<file path="src/rtl/flit_pkg.sv">
// rtl/flit_pkg.sv - shared flit type codes, field positions and defaults for the flit demux
package flit_pkg;

   typedef enum logic [1:0] {
      FLIT_NONE = 2'b00,
      FLIT_HEAD = 2'b01,
      FLIT_DATA = 2'b10,
      FLIT_TAIL = 2'b11
   } flit_type_e;

   typedef enum logic [1:0] {
      ST_IDLE  = 2'b00,
      ST_BUSY0 = 2'b01,
      ST_BUSY1 = 2'b10
   } route_state_e;

   localparam int TYPE_W        = 2;
   localparam int DEST_W        = 32;
   localparam int DATAW_DEF     = 66;
   localparam int VCHW_DEF      = 1;
   localparam int DEPTH_DEF     = 4;
   localparam int ROUTE_BIT_DEF = 0;

endpackage

</file>
<file path="src/rtl/flit_fifo.sv">
// rtl/flit_fifo.sv - synchronous FIFO with registered head output that holds its last value when empty
module flit_fifo #(
   parameter int WIDTH = 67,
   parameter int DEPTH = 4
) (
   input  logic             clk,
   input  logic             rst_,
   input  logic             push,
   input  logic             pop,
   input  logic [WIDTH-1:0] din,
   output logic [WIDTH-1:0] dout,
   output logic             full,
   output logic             empty
);

   localparam int AW = $clog2(DEPTH);
   localparam logic [AW:0]   FULL_CNT = (AW+1)'(DEPTH);
   localparam logic [AW:0]   CNT_ONE  = (AW+1)'(1);
   localparam logic [AW-1:0] PTR_ONE  = AW'(1);

   logic [WIDTH-1:0] r_mem [DEPTH];
   logic [AW-1:0]    r_wr_ptr;
   logic [AW-1:0]    r_rd_ptr;
   logic [AW:0]      r_count;
   logic [WIDTH-1:0] r_dout;

   logic             w_do_push;
   logic             w_do_pop;
   logic [AW-1:0]    w_rd_nxt;
   logic [AW:0]      w_cnt_nxt;
   logic [WIDTH-1:0] w_head_nxt;

   assign full  = (r_count == FULL_CNT);
   assign empty = (r_count == '0);
   assign dout  = r_dout;

   // No pass-through: a full FIFO refuses a push even when it pops this cycle.
   assign w_do_push = push & ~full;
   assign w_do_pop  = pop & ~empty;

   always_comb begin
      w_rd_nxt  = w_do_pop ? r_rd_ptr + PTR_ONE : r_rd_ptr;
      w_cnt_nxt = r_count;
      if (w_do_push && !w_do_pop) begin
         w_cnt_nxt = r_count + CNT_ONE;
      end else if (!w_do_push && w_do_pop) begin
         w_cnt_nxt = r_count - CNT_ONE;
      end
      // The head after this edge is the incoming word only when it becomes the sole entry.
      w_head_nxt = (w_do_push && (w_rd_nxt == r_wr_ptr)) ? din : r_mem[w_rd_nxt];
   end

   always_ff @(posedge clk) begin
      if (w_do_push) begin
         r_mem[r_wr_ptr] <= din;
      end
   end

   always_ff @(posedge clk or negedge rst_) begin
      if (!rst_) begin
         r_wr_ptr <= '0;
         r_rd_ptr <= '0;
         r_count  <= '0;
         r_dout   <= '0;
      end else begin
         if (w_do_push) begin
            r_wr_ptr <= r_wr_ptr + PTR_ONE;
         end
         r_rd_ptr <= w_rd_nxt;
         r_count  <= w_cnt_nxt;
         if (w_cnt_nxt != '0) begin
            r_dout <= w_head_nxt;
         end
      end
   end

endmodule

</file>
<file path="src/rtl/flit_demux.sv">
// rtl/flit_demux.sv - packet-level 1:2 flit demultiplexer with per-port FIFOs and drop accounting
module flit_demux
   import flit_pkg::*;
#(
   parameter int DATAW     = DATAW_DEF,
   parameter int VCHW      = VCHW_DEF,
   parameter int DEPTH     = DEPTH_DEF,
   parameter int ROUTE_BIT = ROUTE_BIT_DEF
) (
   input  logic             clk,
   input  logic             rst_,
   input  logic [DATAW-1:0] idata,
   input  logic             ivalid,
   input  logic [VCHW-1:0]  ivch,
   output logic             iready,
   output logic [DATAW-1:0] odata_0,
   output logic             ovalid_0,
   output logic [VCHW-1:0]  ovch_0,
   input  logic             ordy_0,
   output logic [DATAW-1:0] odata_1,
   output logic             ovalid_1,
   output logic [VCHW-1:0]  ovch_1,
   input  logic             ordy_1,
   output logic             err_drop,
   output logic [7:0]       drop_cnt
);

   localparam int EW = DATAW + VCHW;

   route_state_e r_state;
   route_state_e w_state_nxt;
   logic         r_err_drop;
   logic [7:0]   r_drop_cnt;

   flit_type_e   w_type;
   logic         w_tgt;
   logic         w_accept;
   logic         w_push;
   logic         w_drop;
   logic         w_full0, w_full1, w_empty0, w_empty1;
   logic [EW-1:0] w_dout0, w_dout1;

   assign w_type = flit_type_e'(idata[DATAW-1 -: TYPE_W]);

   // In IDLE the HEAD's destination bit picks the port; inside a packet the latched route does.
   assign w_tgt    = (r_state == ST_IDLE) ? idata[ROUTE_BIT] : (r_state == ST_BUSY1);
   assign iready   = w_tgt ? ~w_full1 : ~w_full0;
   assign w_accept = ivalid & iready & (w_type != FLIT_NONE);

   always_comb begin
      w_state_nxt = r_state;
      w_push      = 1'b0;
      w_drop      = 1'b0;
      case (r_state)
         ST_IDLE: begin
            if (w_accept) begin
               if (w_type == FLIT_HEAD) begin
                  w_push      = 1'b1;
                  w_state_nxt = w_tgt ? ST_BUSY1 : ST_BUSY0;
               end else begin
                  w_drop = 1'b1;
               end
            end
         end
         ST_BUSY0, ST_BUSY1: begin
            if (w_accept) begin
               if (w_type == FLIT_HEAD) begin
                  w_drop = 1'b1;
               end else begin
                  w_push = 1'b1;
                  if (w_type == FLIT_TAIL) begin
                     w_state_nxt = ST_IDLE;
                  end
               end
            end
         end
         default: w_state_nxt = ST_IDLE;
      endcase
   end

   always_ff @(posedge clk or negedge rst_) begin
      if (!rst_) begin
         r_state    <= ST_IDLE;
         r_err_drop <= 1'b0;
         r_drop_cnt <= '0;
      end else begin
         r_state    <= w_state_nxt;
         r_err_drop <= w_drop;
         if (w_drop && (r_drop_cnt != 8'hFF)) begin
            r_drop_cnt <= r_drop_cnt + 8'd1;
         end
      end
   end

   assign err_drop = r_err_drop;
   assign drop_cnt = r_drop_cnt;

   flit_fifo #(.WIDTH(EW), .DEPTH(DEPTH)) u_fifo0 (
      .clk   (clk),
      .rst_  (rst_),
      .push  (w_push & ~w_tgt),
      .pop   (ordy_0 & ~w_empty0),
      .din   ({ivch, idata}),
      .dout  (w_dout0),
      .full  (w_full0),
      .empty (w_empty0)
   );

   flit_fifo #(.WIDTH(EW), .DEPTH(DEPTH)) u_fifo1 (
      .clk   (clk),
      .rst_  (rst_),
      .push  (w_push & w_tgt),
      .pop   (ordy_1 & ~w_empty1),
      .din   ({ivch, idata}),
      .dout  (w_dout1),
      .full  (w_full1),
      .empty (w_empty1)
   );

   assign ovalid_0 = ~w_empty0;
   assign odata_0  = w_dout0[DATAW-1:0];
   assign ovch_0   = w_dout0[EW-1 -: VCHW];
   assign ovalid_1 = ~w_empty1;
   assign odata_1  = w_dout1[DATAW-1:0];
   assign ovch_1   = w_dout1[EW-1 -: VCHW];

endmodule

</file>
<file path="config.mk">
export PLATFORM = ihp-sg13g2
export DESIGN_NAME = flit_demux
export DESIGN_NICKNAME = d
export VERILOG_FILES = /design/src/rtl/flit_pkg.sv /design/src/rtl/flit_fifo.sv /design/src/rtl/flit_demux.sv
export SDC_FILE = /design/constraint.sdc
export NUM_CORES = 1
export LEC_CHECK = 0
export BUFFER_PORTS_ARGS = -buffer_cell sg13g2_buf_2
export CAP_MARGIN = 40
export CORE_AREA = 17 17 441 444
export DETAILED_ROUTE_END_ITERATION = 8
export DIE_AREA = 0 0 458 461
export PLACE_DENSITY = 0.61
export SYNTH_ARGS = -nofsm -noshare
export SYNTH_HDL_FRONTEND = slang
export SYNTH_SLANG_ARGS = --single-unit
export TNS_END_PERCENT = 1
</file>
<file path="constraint.sdc">
create_clock -name clk -period 1.52 [get_ports clk]
set_input_delay 0.152 -clock clk [delete_from_list [all_inputs] [get_ports clk]]
set_output_delay 0.152 -clock clk [all_outputs]
set_load 0.02 [all_outputs]
</file>
# [After elaboration in Yosys (flattened, before gate mapping)]
# Memory sizes are Yosys's and may differ from the RTL's. A register that Yosys moved wholly into a read port is not among the register bits.
# Cells that the tools add are included.
[word_totals] reg_bits=25 n_memories=2 elab_cells=91 in_bits=72 ram_bits=536 output_inout_bits=146
[op_classes] reduce_logical=19 n_eq_ne=12 bitwise=15 n_addsub=9 n_mux=25
[memory_table] name="u_fifo0.r_mem" depth=4 word_bits=67 read_ports=1 rd_clocked_by_memory_dff=1 wr=1 line_no="flit_fifo.sv:21" text="logic [WIDTH-1:0] r_mem [DEPTH];"
[memory_table] name="u_fifo1.r_mem" depth=4 word_bits=67 read_ports=1 rd_clocked_by_memory_dff=1 wr=1 line_no="flit_fifo.sv:21"
[ops] operator="2-bit two-way mux" count=8
[ops] operator="3-bit two-way mux" count=4
[ops] operator="1-bit bitwise AND" count=10
[ops] operator="1-bit two-way mux" count=10
[ops] operator="2-bit by 1-bit adder with 2-bit output, second input constant" count=4
[ops] operator="8-bit by 1-bit adder with 8-bit output, second input constant" count=1
[ops] operator="2-bit != test, second input constant" count=4
[ops] operator="8-bit != test, second input constant" count=1
[ops] operator="3-bit by 1-bit adder with 3-bit output, second input constant" count=2
[ops] operator="3-bit equality test, second input constant" count=2
[ops] operator="1-bit zero test" count=6
[ops] operator="3-bit zero test" count=2
[ops] operator="3-bit nonzero test" count=2
[ops] operator="3-bit by 1-bit subtractor with 3-bit output, second input constant" count=2
[ops] operator="1-bit logical AND" count=5
[ops] operator="1-bit inverter" count=5
[ops] operator="5-bit AND reduction" count=1
[ops] operator="2-bit by 1-bit equality test with 1-bit output, second input constant" count=2
[ops] operator="2-bit equality test, second input constant" count=2
[ops] operator="1-bit one-hot mux with 2 select lines" count=2
[ops] operator="2-bit one-hot mux with 2 select lines" count=1
[ops] operator="2-bit zero test" count=1
[ops] operator="2-bit by 1-bit != test with 1-bit output, second input constant" count=1
[ops] operator="2-bit nonzero test" count=1
[ops] operator="2-bit OR reduction" count=1

# [Logic depth before layout (Yosys ltp)]
# Gate-level depths: netlist of run 1.
[logic_depth] word_depth=14 mapped_depth=13 ltp_nobuf=7

# [Hierarchy]
# A second synthesis of run 1 with hierarchy kept.
[hier_totals] hier_cells=3266 area_unflattened_um2=67065.6
[modules_own_cells] module="flit_fifo (u_fifo0)" seq_area_each_um2=16754.2 cells_per_inst=1598 instances=1 area_per_inst_um2=32976.7
[modules_own_cells] module="flit_fifo (u_fifo1)" seq_area_each_um2=16754.2 cells_per_inst=1598 instances=1 area_per_inst_um2=32964.0
[modules_own_cells] module="flit_demux" seq_area_each_um2=538.9 cells_per_inst=70 instances=1 area_per_inst_um2=1124.9

# [Worst setup path before layout of run 1]
# No wires, ideal clock.
[synth_path] path_type="register to register" start="register r_state[1]" end="memory u_fifo0.r_mem[1][51]" slack_ps=108 path_buffers=5 arrival_time_ps=1290 period_less_slack_ps=1412 stages_incl_launch_ff=12 setup_ps=122 path_cell_list="dfrbpq_1 -> buf_8 -> o21ai_1 -> mux2_1 -> buf_4 -> inv_8 -> nand2_2 -> nor3_2 -> buf_4 -> buf_8 -> buf_8 -> mux2_1"
[synth_via] elab_chain_cells=11
[synth_lines] item="start: declaration" line_no="flit_demux.sv:30" text="route_state_e r_state;"
[synth_lines] item="start signal: assignment" line_no="flit_demux.sv:87" text="r_state <= w_state_nxt;"
[synth_lines] item="2-bit equality test / 2-bit zero test (equally long branches)" line_no="flit_demux.sv:46" text="assign w_tgt = (r_state == ST_IDLE) ? idata[ROUTE_BIT] : (r_state == ST_BUSY1);"
[synth_lines] item="1-bit two-way mux *" line_no="flit_demux.sv:46"
[synth_lines] item="1-bit two-way mux *" line_no="flit_demux.sv:47" text="assign iready = w_tgt ? ~w_full1 : ~w_full0;"
[synth_lines] item="via iready" line_no="flit_demux.sv:15" text="output logic iready,"
[synth_lines] item="1-bit bitwise AND * (2 in series)" line_no="flit_demux.sv:48" text="assign w_accept = ivalid & iready & (w_type != FLIT_NONE);"
[synth_lines] item="1-bit two-way mux"
[synth_lines] item="1-bit one-hot mux with 2 select lines *" line_no="flit_demux.sv:54" text="case (r_state)"
[synth_lines] item="1-bit bitwise AND *" line_no="flit_demux.sv:101" text=".push (w_push & ~w_tgt),"
[synth_lines] item="1-bit bitwise AND *" line_no="flit_fifo.sv:38" text="assign w_do_push = push & ~full;"
[synth_lines] item="1-bit two-way mux *" line_no="flit_fifo.sv:54" text="if (w_do_push) begin"
[synth_lines] item="1-bit two-way mux (implied by the code) *" line_no="flit_fifo.sv:55" text="r_mem[r_wr_ptr] <= din;"
[synth_lines] item="end: declaration" line_no="flit_fifo.sv:21"
# The timed path passes the listed nets; every way through them passes the cells marked *.

# [Worst setup path in the final report of run 1]
[layout_path] start="input idata[65]" end="register u_fifo0.r_dout[41] (netlist: u_fifo0.dout[41]) (read register of u_fifo0.r_mem)"
[layout_via] elab_chain_cells=11
[layout_lines] item="start: declaration" line_no="flit_demux.sv:12" text="input logic [DATAW-1:0] idata,"
[layout_lines] item="2-bit by 1-bit equality test with 1-bit output / 2-bit nonzero test (equally long branches)" line_no="flit_demux.sv:57, flit_demux.sv:67, flit_demux.sv:48"
[layout_lines] item="1-bit two-way mux (tied with other cells)" line_no="flit_demux.sv:67" text="if (w_type == FLIT_HEAD) begin"
[layout_lines] item="1-bit two-way mux"
[layout_lines] item="1-bit one-hot mux with 2 select lines *" line_no="flit_demux.sv:54"
[layout_lines] item="1-bit bitwise AND *" line_no="flit_demux.sv:101"
[layout_lines] item="1-bit bitwise AND *" line_no="flit_fifo.sv:38"
[layout_lines] item="1-bit zero test" line_no="flit_fifo.sv:46" text="end else if (!w_do_push && w_do_pop) begin"
[layout_lines] item="1-bit logical AND" line_no="flit_fifo.sv:46"
[layout_lines] item="3-bit two-way mux" line_no="flit_fifo.sv:46"
[layout_lines] item="3-bit two-way mux *" line_no="flit_fifo.sv:44" text="if (w_do_push && !w_do_pop) begin"
[layout_lines] item="3-bit nonzero test *" line_no="flit_fifo.sv:71" text="if (w_cnt_nxt != '0) begin"
[layout_lines] item="end: declaration" line_no="flit_fifo.sv:25" text="logic [WIDTH-1:0] r_dout;"
# Every way passes the cells marked *; elsewhere a longest branch is shown, timed or not.
# A chain may end at the register's enable or synchronous reset.

==> summary.txt, run 1 <==
Route
  – Via count: 33498
  – Drt first pass iters: 5
  – WL final: 174000 microns
  – Metal3 wire length: 79700 microns
  – Post-route antenna net violation count: 0
  – Wl on Metal2: 86700 microns
  – Iter 0 DRT Violations: 2057
  – DR WL Metal4: 7370 microns
  – DR vias/cell: 6.23
  – Drc violations: 0
  – Routed len/inst: 32.4 microns

Floorplanning
  – Die X: 458 microns
  – Starting Density: 0.399
  – Well Taps: 0
  – Num rows: 112
  – Core Region: 0.179 sq mm
  – Die area: 0.211 sq mm
  – Die Y: 461 microns
  – IO Count: 218

STA
  – Max-slew violation count: 0
  – Pins over their fanout limit: 1
  – Clk_skew: 8.56 ps
  – Worst slew pin tran: 266 ps
  – Final setup margin: -85.1 ps
  – Fmax: 623 MHz
  – Final min period: 1610 ps
  – Slew headroom: 0.894
  – Final Hold Vio Count: 0
  – Tcrit/Tclk final: 1.06
  – Final setup fails: 390
  – Setup tns final: -12320 ps
  – RSZ-0062 raised after global routing: true
  – WHS: 129 ps

Critical path
  – Crit-path slowest cell: dlygate4sd3_1
  – Worst Setup End Kind: register
  – Crit path buffers/inverters: 5
  – Crit-path max cell delay: 390 ps
  – WP data required: 1740 ps
  – CP Class: input port to register
  – CP Cell Sequence: dlygate4sd3_1 > buf_2 > nor2b_2 > a22oi_1 > nand2b_2 > buf_1 > buf_4 > buf_1 > nor3_2 > a221oi_1 > a22oi_1
  – Crit path max-delay family: buffers and inverters
  – Crit path arrival time: 1820 ps
  – Startpoint Class: input port
  – Crit-path max FO: 8

Min path
  – HP Class: input port to register

Cells and area
  – Multi-input gate area: 0.0305 sq mm
  – Post-Route Utilization: 0.500
  – Nets@finish: 5439
  – Area delta synth->final: 25.4%
  – # fillers: 10063
  – Register area: 0.0341 sq mm
  – N_diodes: 0
  – Fraction of layout cells with a size suffix above 1: 0.162

Placed design
  – Routability cong.: 0.489
  – Placed wire-length estimate: 136000 microns
  – PortBufs: 217

Clocking
  – # clock sinks: 695
  – Root buffer cell: buf_16
  – Longest Clk Path Bufs: 3
  – CTS tree: built
  – CTS buffer count: 104
  – Worst-Skew Late Latency: 360 ps
  – Total number of H-tree levels: 4
  – Worst-path clk slew: 30 ps

Synth
  – Synth top area share: 0.476
  – Post-Syn Area: 0.0715 sq mm
  – Post-synthesis instance total: 4083
  – Most frequent cell after synthesis: dfrbpq_1
  – Post-synthesis area per instance: 17.5 sq um
  – Synth top area cells: dfrbpq_1 (48%), mux2_1 (14%), o21ai_1 (4.9%)
  – Synthesized flop and latch total: 695
  – Synth warn: 1
  – Most used DFF post-synth: dfrbpq_1
  – Register area share after synthesis: 0.476
  – Ranking of synthesized cells by instance count: dfrbpq_1 (695), mux2_1 (548), o21ai_1 (388), inv_1 (273), a22oi_1 (262)
  – Area leader, netlist: dfrbpq_1
  – Yosys cell types: 42

Global routing
  – Antenna violations before repair: 0
  – Grt total ovfl: 0
  – Largest net degree at the start of global routing: 17
  – First-pass GRT wire length: 257000 microns
  – Overall routing resource usage: 0.104
  – Vias in the first global route: 34269

Run status
  – Failing checks: fanout limit, setup timing
  – Status: complete, but fails checks

Pwr
  – Worst vdd ir: 19900 uV
  – Design Power: 88.1 mW
  – Static Leakage: 6270 nW
  – Pwr dens: 982 mW/mm^2

Flow run
  – Max Cap Violations: 0
-- power by group --
group | internal (mW) | switching [mW]
Clock | 10.8 | 5.75
Sequential | 35.9 | 3.55
Combinational | 15.8 | 16.4
Total | 62.5 | 25.7
-- placed cells by master (no fill, tap or decap), types with 18 or more instances in the layout --
cell type and n:
buf_16 159, nand2_1 204, dfrbpq_1 691, mux2_1 547, nand4_1 69, buf_2 415
a221oi_1 137, a21oi_1 152, nor3_1 122, inv_1 274, nand2b_1 139, nand3_1 156
tiehi 536, buf_4 69, and4_1 67, dlygate4sd3_1 66, buf_1 370, buf_8 170
and2_1 72, nor3_2 18, a21o_1 59, o21ai_1 388, a22oi_1 262, nor2_1 144
-- cell type report --
type	count	share of cell area
sequential	695	0.380
multi-input combinational	2618	0.340
timing repair buffer	1136	0.163
clock buffer	113	0.0571
tie	536	0.0434
inverter	276	0.0170
clock inverter	1	0.0000607
-- per-stage QoR --
stage / cell area, sq um / std cells / worst slack [ps]
2_1_floorplan: 75400 / 4618 / 108
3_3_place_gp: 82000 / 5172 / -155
3_5_place_dp: 82000 / 5173 / -304
4_1_cts: 88600 / 5361 / -51.3
5_1_grt: 89700 / 5375 / -197
6_report: 89700 / 5375 / -85.1
-- worst min-delay path, stage by stage --
cell	delay, ps
buf_2	90
buf_1	100
a21oi_1	70
nor2b_1	40
-- path summary, 6_finish.rpt --
check | slack, ps | cells past startpoint | end | from
setup / recovery | -90 | 11 | u_fifo0.dout[41] | idata[65]
hold / removal | 130 | 4 | r_state[1] | idata[0]
setup reg to reg | -90 | 11 | u_fifo1.dout[28] | r_state[1]
hold reg to reg | 290 | 2 | u_fifo1.r_mem[2][62] | u_fifo1.r_mem[2][62]
max in group asynchronous | 840 | 3 | u_fifo1.r_wr_ptr[0] | rst_
min in group asynchronous | 160 | 1 | u_fifo1.dout[6] | rst_
-- registers in the layout, summed over array words and instances (netlist names) --
| name | cells |
|---|---|
| u_fifo0.dout | 67 |
| u_fifo0.r_wr_ptr | 2 |
| u_fifo0.r_count | 3 |
| u_fifo1.r_mem | 268 |
| u_fifo0.r_rd_ptr | 2 |
| u_fifo1.dout | 67 |
| r_state | 2 |
| u_fifo1.r_wr_ptr | 2 |
| u_fifo1.r_rd_ptr | 2 |
| drop_cnt | 8 |
| u_fifo0.r_mem | 268 |
| u_fifo1.r_count | 3 |
| err_drop | 1 |
-- repair_timing --
item,4_1_cts,5_1_grt
endpoints found under the hold margin,201,2
setup endpoints to repair,472,631
hold buffers,65,1
pin swaps,6,34
resized for setup,49,136
gates cloned,0,0
setup buffers,9,13
-- layer usage --
metal	share of wire	GRT usage	vias up
Metal5	0.0017	0.000496	-
Metal4	0.042	0.00514	21
Metal3	0.46	0.177	986
Metal2	0.50	0.237	15392
Metal1	-	-	17099
-- kinds of logic after synthesis --
group                  synth area share
other                          0.000101
buffers and inverters             0.100
AO/OA/AOI/OAI                     0.147
flip-flops                        0.476
XOR/XNOR                        0.00325
AND/OR/NAND/NOR                   0.134
multiplexers                      0.139
Note: power is estimated with default switching activity, not from simulation.
==> run 2: changes to the inputs <==
PLACE_DENSITY = unset   (was 0.61)
==> summary.txt, run 2 (synthesis results as in run 1) <==
Run status
  – Status: complete, but fails checks
  – Failing checks: fanout limit, setup timing

Pwr
  – Psw: 25.7 mW
  – Static Leakage: 6280 nW
  – Internal power: 62.3 mW
  – Clock share of power: 0.188
  – Worst vdd ir: 18300 uV
  – Gate power share: 0.363
  – Sw Share: 0.292
  – Pwr dens: 980 mW/mm^2
  – Reg power frac: 0.449
  – Design Power: 88.0 mW

Min path
  – Hold depth: 2
  – Worst Hold Path EP: u_fifo0.r_mem[0][28]
  – Hold wc startpoint: idata[28]
  – HP Class: input port to register

Floorplanning
  – Die area: 0.211 sq mm
  – Die Y: 461 microns
  – Starting Density: 0.399
  – Die X: 458 microns
  – Core Region: 0.179 sq mm
  – Well Taps: 0
  – IO Count: 218
  – Num rows: 112

Critical path
  – Reg2reg start: r_state[1]
  – Startpoint Class: input port
  – Worst R2R Setup Slack: -40 ps
  – Crit-path max FO: 8
  – Cell count of the worst reg-to-reg path: 10
  – CP Class: input port to register
  – Crit path arrival time: 1820 ps
  – WP data required: 1750 ps
  – Capturing point of the worst reg2reg path: u_fifo0.dout[10]
  – Worst Setup End Kind: register

Cells and area
  – Most common cell after layout, fill and taps aside: dfrbpq_1
  – Most frequent cells in the layout: dfrbpq_1 (692), mux2_1 (547), tiehi (536)
  – Area delta synth->final: 25.5%
  – # fillers: 10025
  – Fin area: 0.0898 sq mm
  – N_diodes: 0
  – Nets@finish: 5402
  – Fraction of layout cells with a size suffix above 1: 0.160
  – Top Registers: u_fifo0.r_mem: 268 flops, u_fifo1.r_mem: 268 flops

STA
  – Pins over their fanout limit: 1
  – Clk_skew: 11.2 ps
  – Max-slew violation count: 0
  – Tcrit/Tclk final: 1.04
  – Worst slew pin tran: 338 ps
  – Final Hold Vio Count: 0
  – Slew headroom: 0.865
  – WHS: 64.9 ps
  – Setup tns final: -2300 ps
  – Final setup fails: 137
  – RSZ-0062 raised after global routing: true
  – Final min period: 1590 ps
  – Final setup margin: -65.8 ps
  – Fmax: 631 MHz

Route
  – Via count: 33475
  – Drc violations: 0
  – Drt first pass iters: 5
  – Routed len/inst: 32.5 microns
  – WL final: 174000 microns
  – Iter 0 DRT Violations: 2221
  – Post-route antenna net violation count: 0
  – DR vias/cell: 6.27

Placed design
  – Placed Area: 0.0825 sq mm
  – Placed wire-length estimate: 137000 microns
  – PortBufs: 217
  – Routability cong.: 0.486

Clocking
  – Worst-Skew Late Latency: 360 ps
  – Worst-path clk slew: 30 ps
  – # clock sinks: 695
  – Root buffer cell: buf_16
  – Total number of H-tree levels: 4
  – CTS tree: built
  – CTS buffer count: 104
  – Longest Clk Path Bufs: 3

Global routing
  – Grt total ovfl: 0
  – Vias in the first global route: 33418
  – Antenna violations before repair: 1
  – Largest net degree at the start of global routing: 17
  – First-pass GRT wire length: 256000 microns
  – Overall routing resource usage: 0.103

Flow run
  – Max Cap Violations: 0
-- run 2: routing by layer --
| metal | wire length [microns] | up-vias | global-route usage |
|---|---|---|---|
| Metal1 | - | 17034 | - |
| Metal4 | 8000 | 32 | 0.00452 |
| Metal3 | 78100 | 1209 | 0.171 |
| Metal2 | 87100 | 15200 | 0.243 |
| Metal5 | 531 | - | 0.000785 |
-- run 2: what timing repair did --
action / 4_1_cts / 5_1_grt
setup buffers: 3 / 9
pin swaps: 3 / 30
hold buffers: 64 / 0
hold endpoints to repair: 168 / 0
gates resized for setup: 34 / 128
endpoints found under the setup margin: 257 / 585
-- run 2: cell type report --
type | count | area, sq um | share of cell area
repair buffers | 1099 | 14800 | 0.165
multi-input cells | 2618 | 30400 | 0.338
clock buffers | 113 | 5130 | 0.0571
inverters | 276 | 1520 | 0.0169
tie cells | 536 | 3890 | 0.0433
flip-flops and latches | 695 | 34100 | 0.379
clock inverters | 1 | 5.44 | 0.0000606
-- run 2: worst max path at each step --
stage                    start  depth (start not counted)                    to  slack [ps]
floorplan           r_state[1]                         11  u_fifo0.r_mem[1][51]         110
global placement      idata[0]                         12      u_fifo0.dout[11]        -140
detailed placement    idata[0]                         12      u_fifo1.dout[61]        -190
CTS                 r_state[1]                          6                iready         -80
global route        r_state[1]                         11  u_fifo1.r_mem[2][43]        -140
finish               idata[65]                         12      u_fifo1.dout[56]         -70
-- run 2: power by group through the flow --
stage	Combinational, mW	Sequential, mW	Clock (mW)
2_1_floorplan	19.8	38.9	0
3_3_place_gp	30.4	39.6	0
3_5_place_dp	31.1	39.8	0
4_1_cts	31.5	39.6	16.6
5_1_grt	34.7	40.2	17.2
6_report	32.0	39.5	16.5
-- run 2: per-stage QoR --
step / cells / worst slack, ps / utilization
6_report: 5338 / -65.8 / 0.501
5_1_grt: 5338 / -143 / 0.501
4_1_cts: 5329 / -77.3 / 0.495
3_5_place_dp: 5148 / -185 / 0.460
3_3_place_gp: 5144 / -142 / 0.460
2_1_floorplan: 4618 / 108 / -
-- run 2: worst max-delay path, cell delays in order --
cell	delay, ps
dlygate4sd3_1	400
buf_4	150
nand2_1	60
o21ai_1	50
buf_2	110
buf_1	90
a21oi_2	120
or2_1	170
buf_8	110
buf_1	80
or4_1	260
nand3_1	50
==> run 3: changes to the inputs <==
CORE_AREA = 18 18 442 445   (was 17 17 441 444)
CTS_BUF_LIST = sg13g2_buf_8   (was unset)
DIE_AREA = 0 0 460 463   (was 0 0 458 461)
==> summary.txt, run 3 (synthesis results as in run 1) <==
Global routing
  – First-pass GRT wire length: 255000 microns
  – Grt total ovfl: 0
  – Overall routing resource usage: 0.103
  – Antenna violations before repair: 0
  – Vias in the first global route: 33590
  – Largest net degree at the start of global routing: 17

STA
  – Final Hold Vio Count: 0
  – Clk_skew: 14.4 ps
  – Tcrit/Tclk final: 1.02
  – Max-slew violation count: 0
  – Fmax: 647 MHz
  – Pins over their fanout limit: 1
  – Final setup margin: -25.1 ps
  – Final min period: 1550 ps
  – Final setup fails: 1
  – Worst slew pin tran: 320 ps
  – RSZ-0062 raised after global routing: true
  – WHS: 93.1 ps
  – Slew headroom: 0.872

Route
  – Routed len/inst: 32.8 microns
  – Via count: 33731
  – Post-route antenna net violation count: 0
  – Drc violations: 0
  – DR vias/cell: 6.36
  – Metal3 wire length: 80400 microns
  – Iter 0 DRT Violations: 2429
  – Wl on Metal2: 86000 microns
  – DR WL Metal4: 7720 microns
  – WL final: 174000 microns
  – Drt first pass iters: 5

Critical path
  – CP Class: register to register
  – Crit-path slowest cell: mux2_2
  – Worst Setup End Kind: register
  – Startpoint Class: register
  – Crit-path max FO: 6
  – CP Cell Sequence: o21ai_1 > mux2_2 > buf_2 > nor4_2 > buf_8 > nand4_1 > xnor2_1
  – Crit-path max cell delay: 280 ps
  – Crit path max-delay family: simple AND/OR/NAND/NOR gates
  – WP data required: 1800 ps
  – Crit path buffers/inverters: 2
  – Crit path arrival time: 1830 ps

Clocking
  – # clock sinks: 695
  – Root buffer cell: buf_8
  – CTS tree: built
  – CTS buffer count: 105
  – Total number of H-tree levels: 4
  – Worst-Skew Late Latency: 410 ps
  – Longest Clk Path Bufs: 3
  – Worst-path clk slew: 40 ps

Placed design
  – Placed wire-length estimate: 136000 microns
  – PortBufs: 217
  – Worst slack, placed: -381 ps
  – Routability cong.: 0.490

Cells and area
  – Most frequent cells in the layout: dfrbpq_1 (686), mux2_1 (547), tiehi (536)
  – Area delta synth->final: 20.5%
  – Fraction of layout cells with a size suffix above 1: 0.165
  – # fillers: 10250
  – Most common cell after layout, fill and taps aside: dfrbpq_1
  – Nets@finish: 5367
  – N_diodes: 0
  – Post-Route Utilization: 0.481
  – Top Registers: u_fifo0.r_mem: 268 flops, u_fifo1.r_mem: 268 flops

Floorplanning
  – Die area: 0.213 sq mm
  – Die X: 460 microns
  – Num rows: 112
  – Die Y: 463 microns
  – Core Region: 0.179 sq mm
  – IO Count: 218
  – Starting Density: 0.399
  – Well Taps: 0

Run status
  – Failing checks: fanout limit, setup timing
  – Status: complete, but fails checks

Pwr
  – Pwr dens: 943 mW/mm^2
  – Worst vdd ir: 20600 uV
  – Design Power: 81.3 mW
  – Static Leakage: 6390 nW

Min path
  – HP Class: input port to register

Flow run
  – Max Cap Violations: 0
## run 3: cell types whose count changed in the layout (fill, tap and decap cells not counted), moves of 6 or more
cell	change
dfrbpq_2	+6
buf_1	-59
buf_16	-141
dfrbpq_1	-6
buf_2	+21
buf_8	+106
buf_4	+34
## run 3: path summary, 6_finish.rpt
path | start | end | slack, ps | cells past startpoint
max reg2reg | r_state[1] | drop_cnt[4] | -30 | 7
min in group asynchronous | rst_ | drop_cnt[2] | 430 | 2
max in group asynchronous | rst_ | u_fifo1.dout[45] | 510 | 5
min reg2reg | u_fifo1.r_mem[2][18] | u_fifo1.r_mem[2][18] | 300 | 2
max | r_state[1] | drop_cnt[4] | -30 | 7
min | idata[0] | u_fifo1.r_mem[0][0] | 90 | 4
## run 3: layer usage
metal | global-route usage | part of all wire | up-vias
Metal5 | 0 | 0.00057 | -
Metal4 | 0.00395 | 0.044 | 15
Metal3 | 0.176 | 0.46 | 1136
Metal2 | 0.236 | 0.49 | 15640
Metal1 | - | - | 16940
## run 3: tightest hold or removal path, stage by stage
cell,delay (ps)
buf_2,100
buf_1,120
nand2_1,50
o21ai_1,40
## run 3: stage by stage
step / area, sq um / setup TNS [ps] / instances
2_1_floorplan: 75400 / 0 / 4618
3_3_place_gp: 81000 / -26340 / 5093
3_5_place_dp: 81000 / -46000 / 5099
4_1_cts: 85000 / -473 / 5286
5_1_grt: 86200 / -12720 / 5304
6_report: 86200 / -25.1 / 5304
## run 3: repair_timing
action / in CTS / in global routing
cloned: 0 / 0
hold endpoints to repair: 382 / 2
pin swaps: 8 / 54
hold buffers: 65 / 2
endpoints found under the setup margin: 249 / 604
resized for setup: 47 / 159
setup buffers: 6 / 16
## run 3: area by class of cell
cell class / instances / area, sq um / area share
clock inverter: 3 / 30.8 / 0.000358
tie: 536 / 3890 / 0.0451
inverter: 276 / 1520 / 0.0177
timing repair buffer: 1063 / 13700 / 0.159
clock buffer: 113 / 2670 / 0.0309
multi-input combinational: 2618 / 30400 / 0.352
sequential: 695 / 34100 / 0.395
## run 3: power by group
group          internal, mW  switching [mW]  total, mW
Combinational          15.3            16.2       31.4
Sequential             35.8            3.80       39.6
Clock                  5.48            4.79       10.3
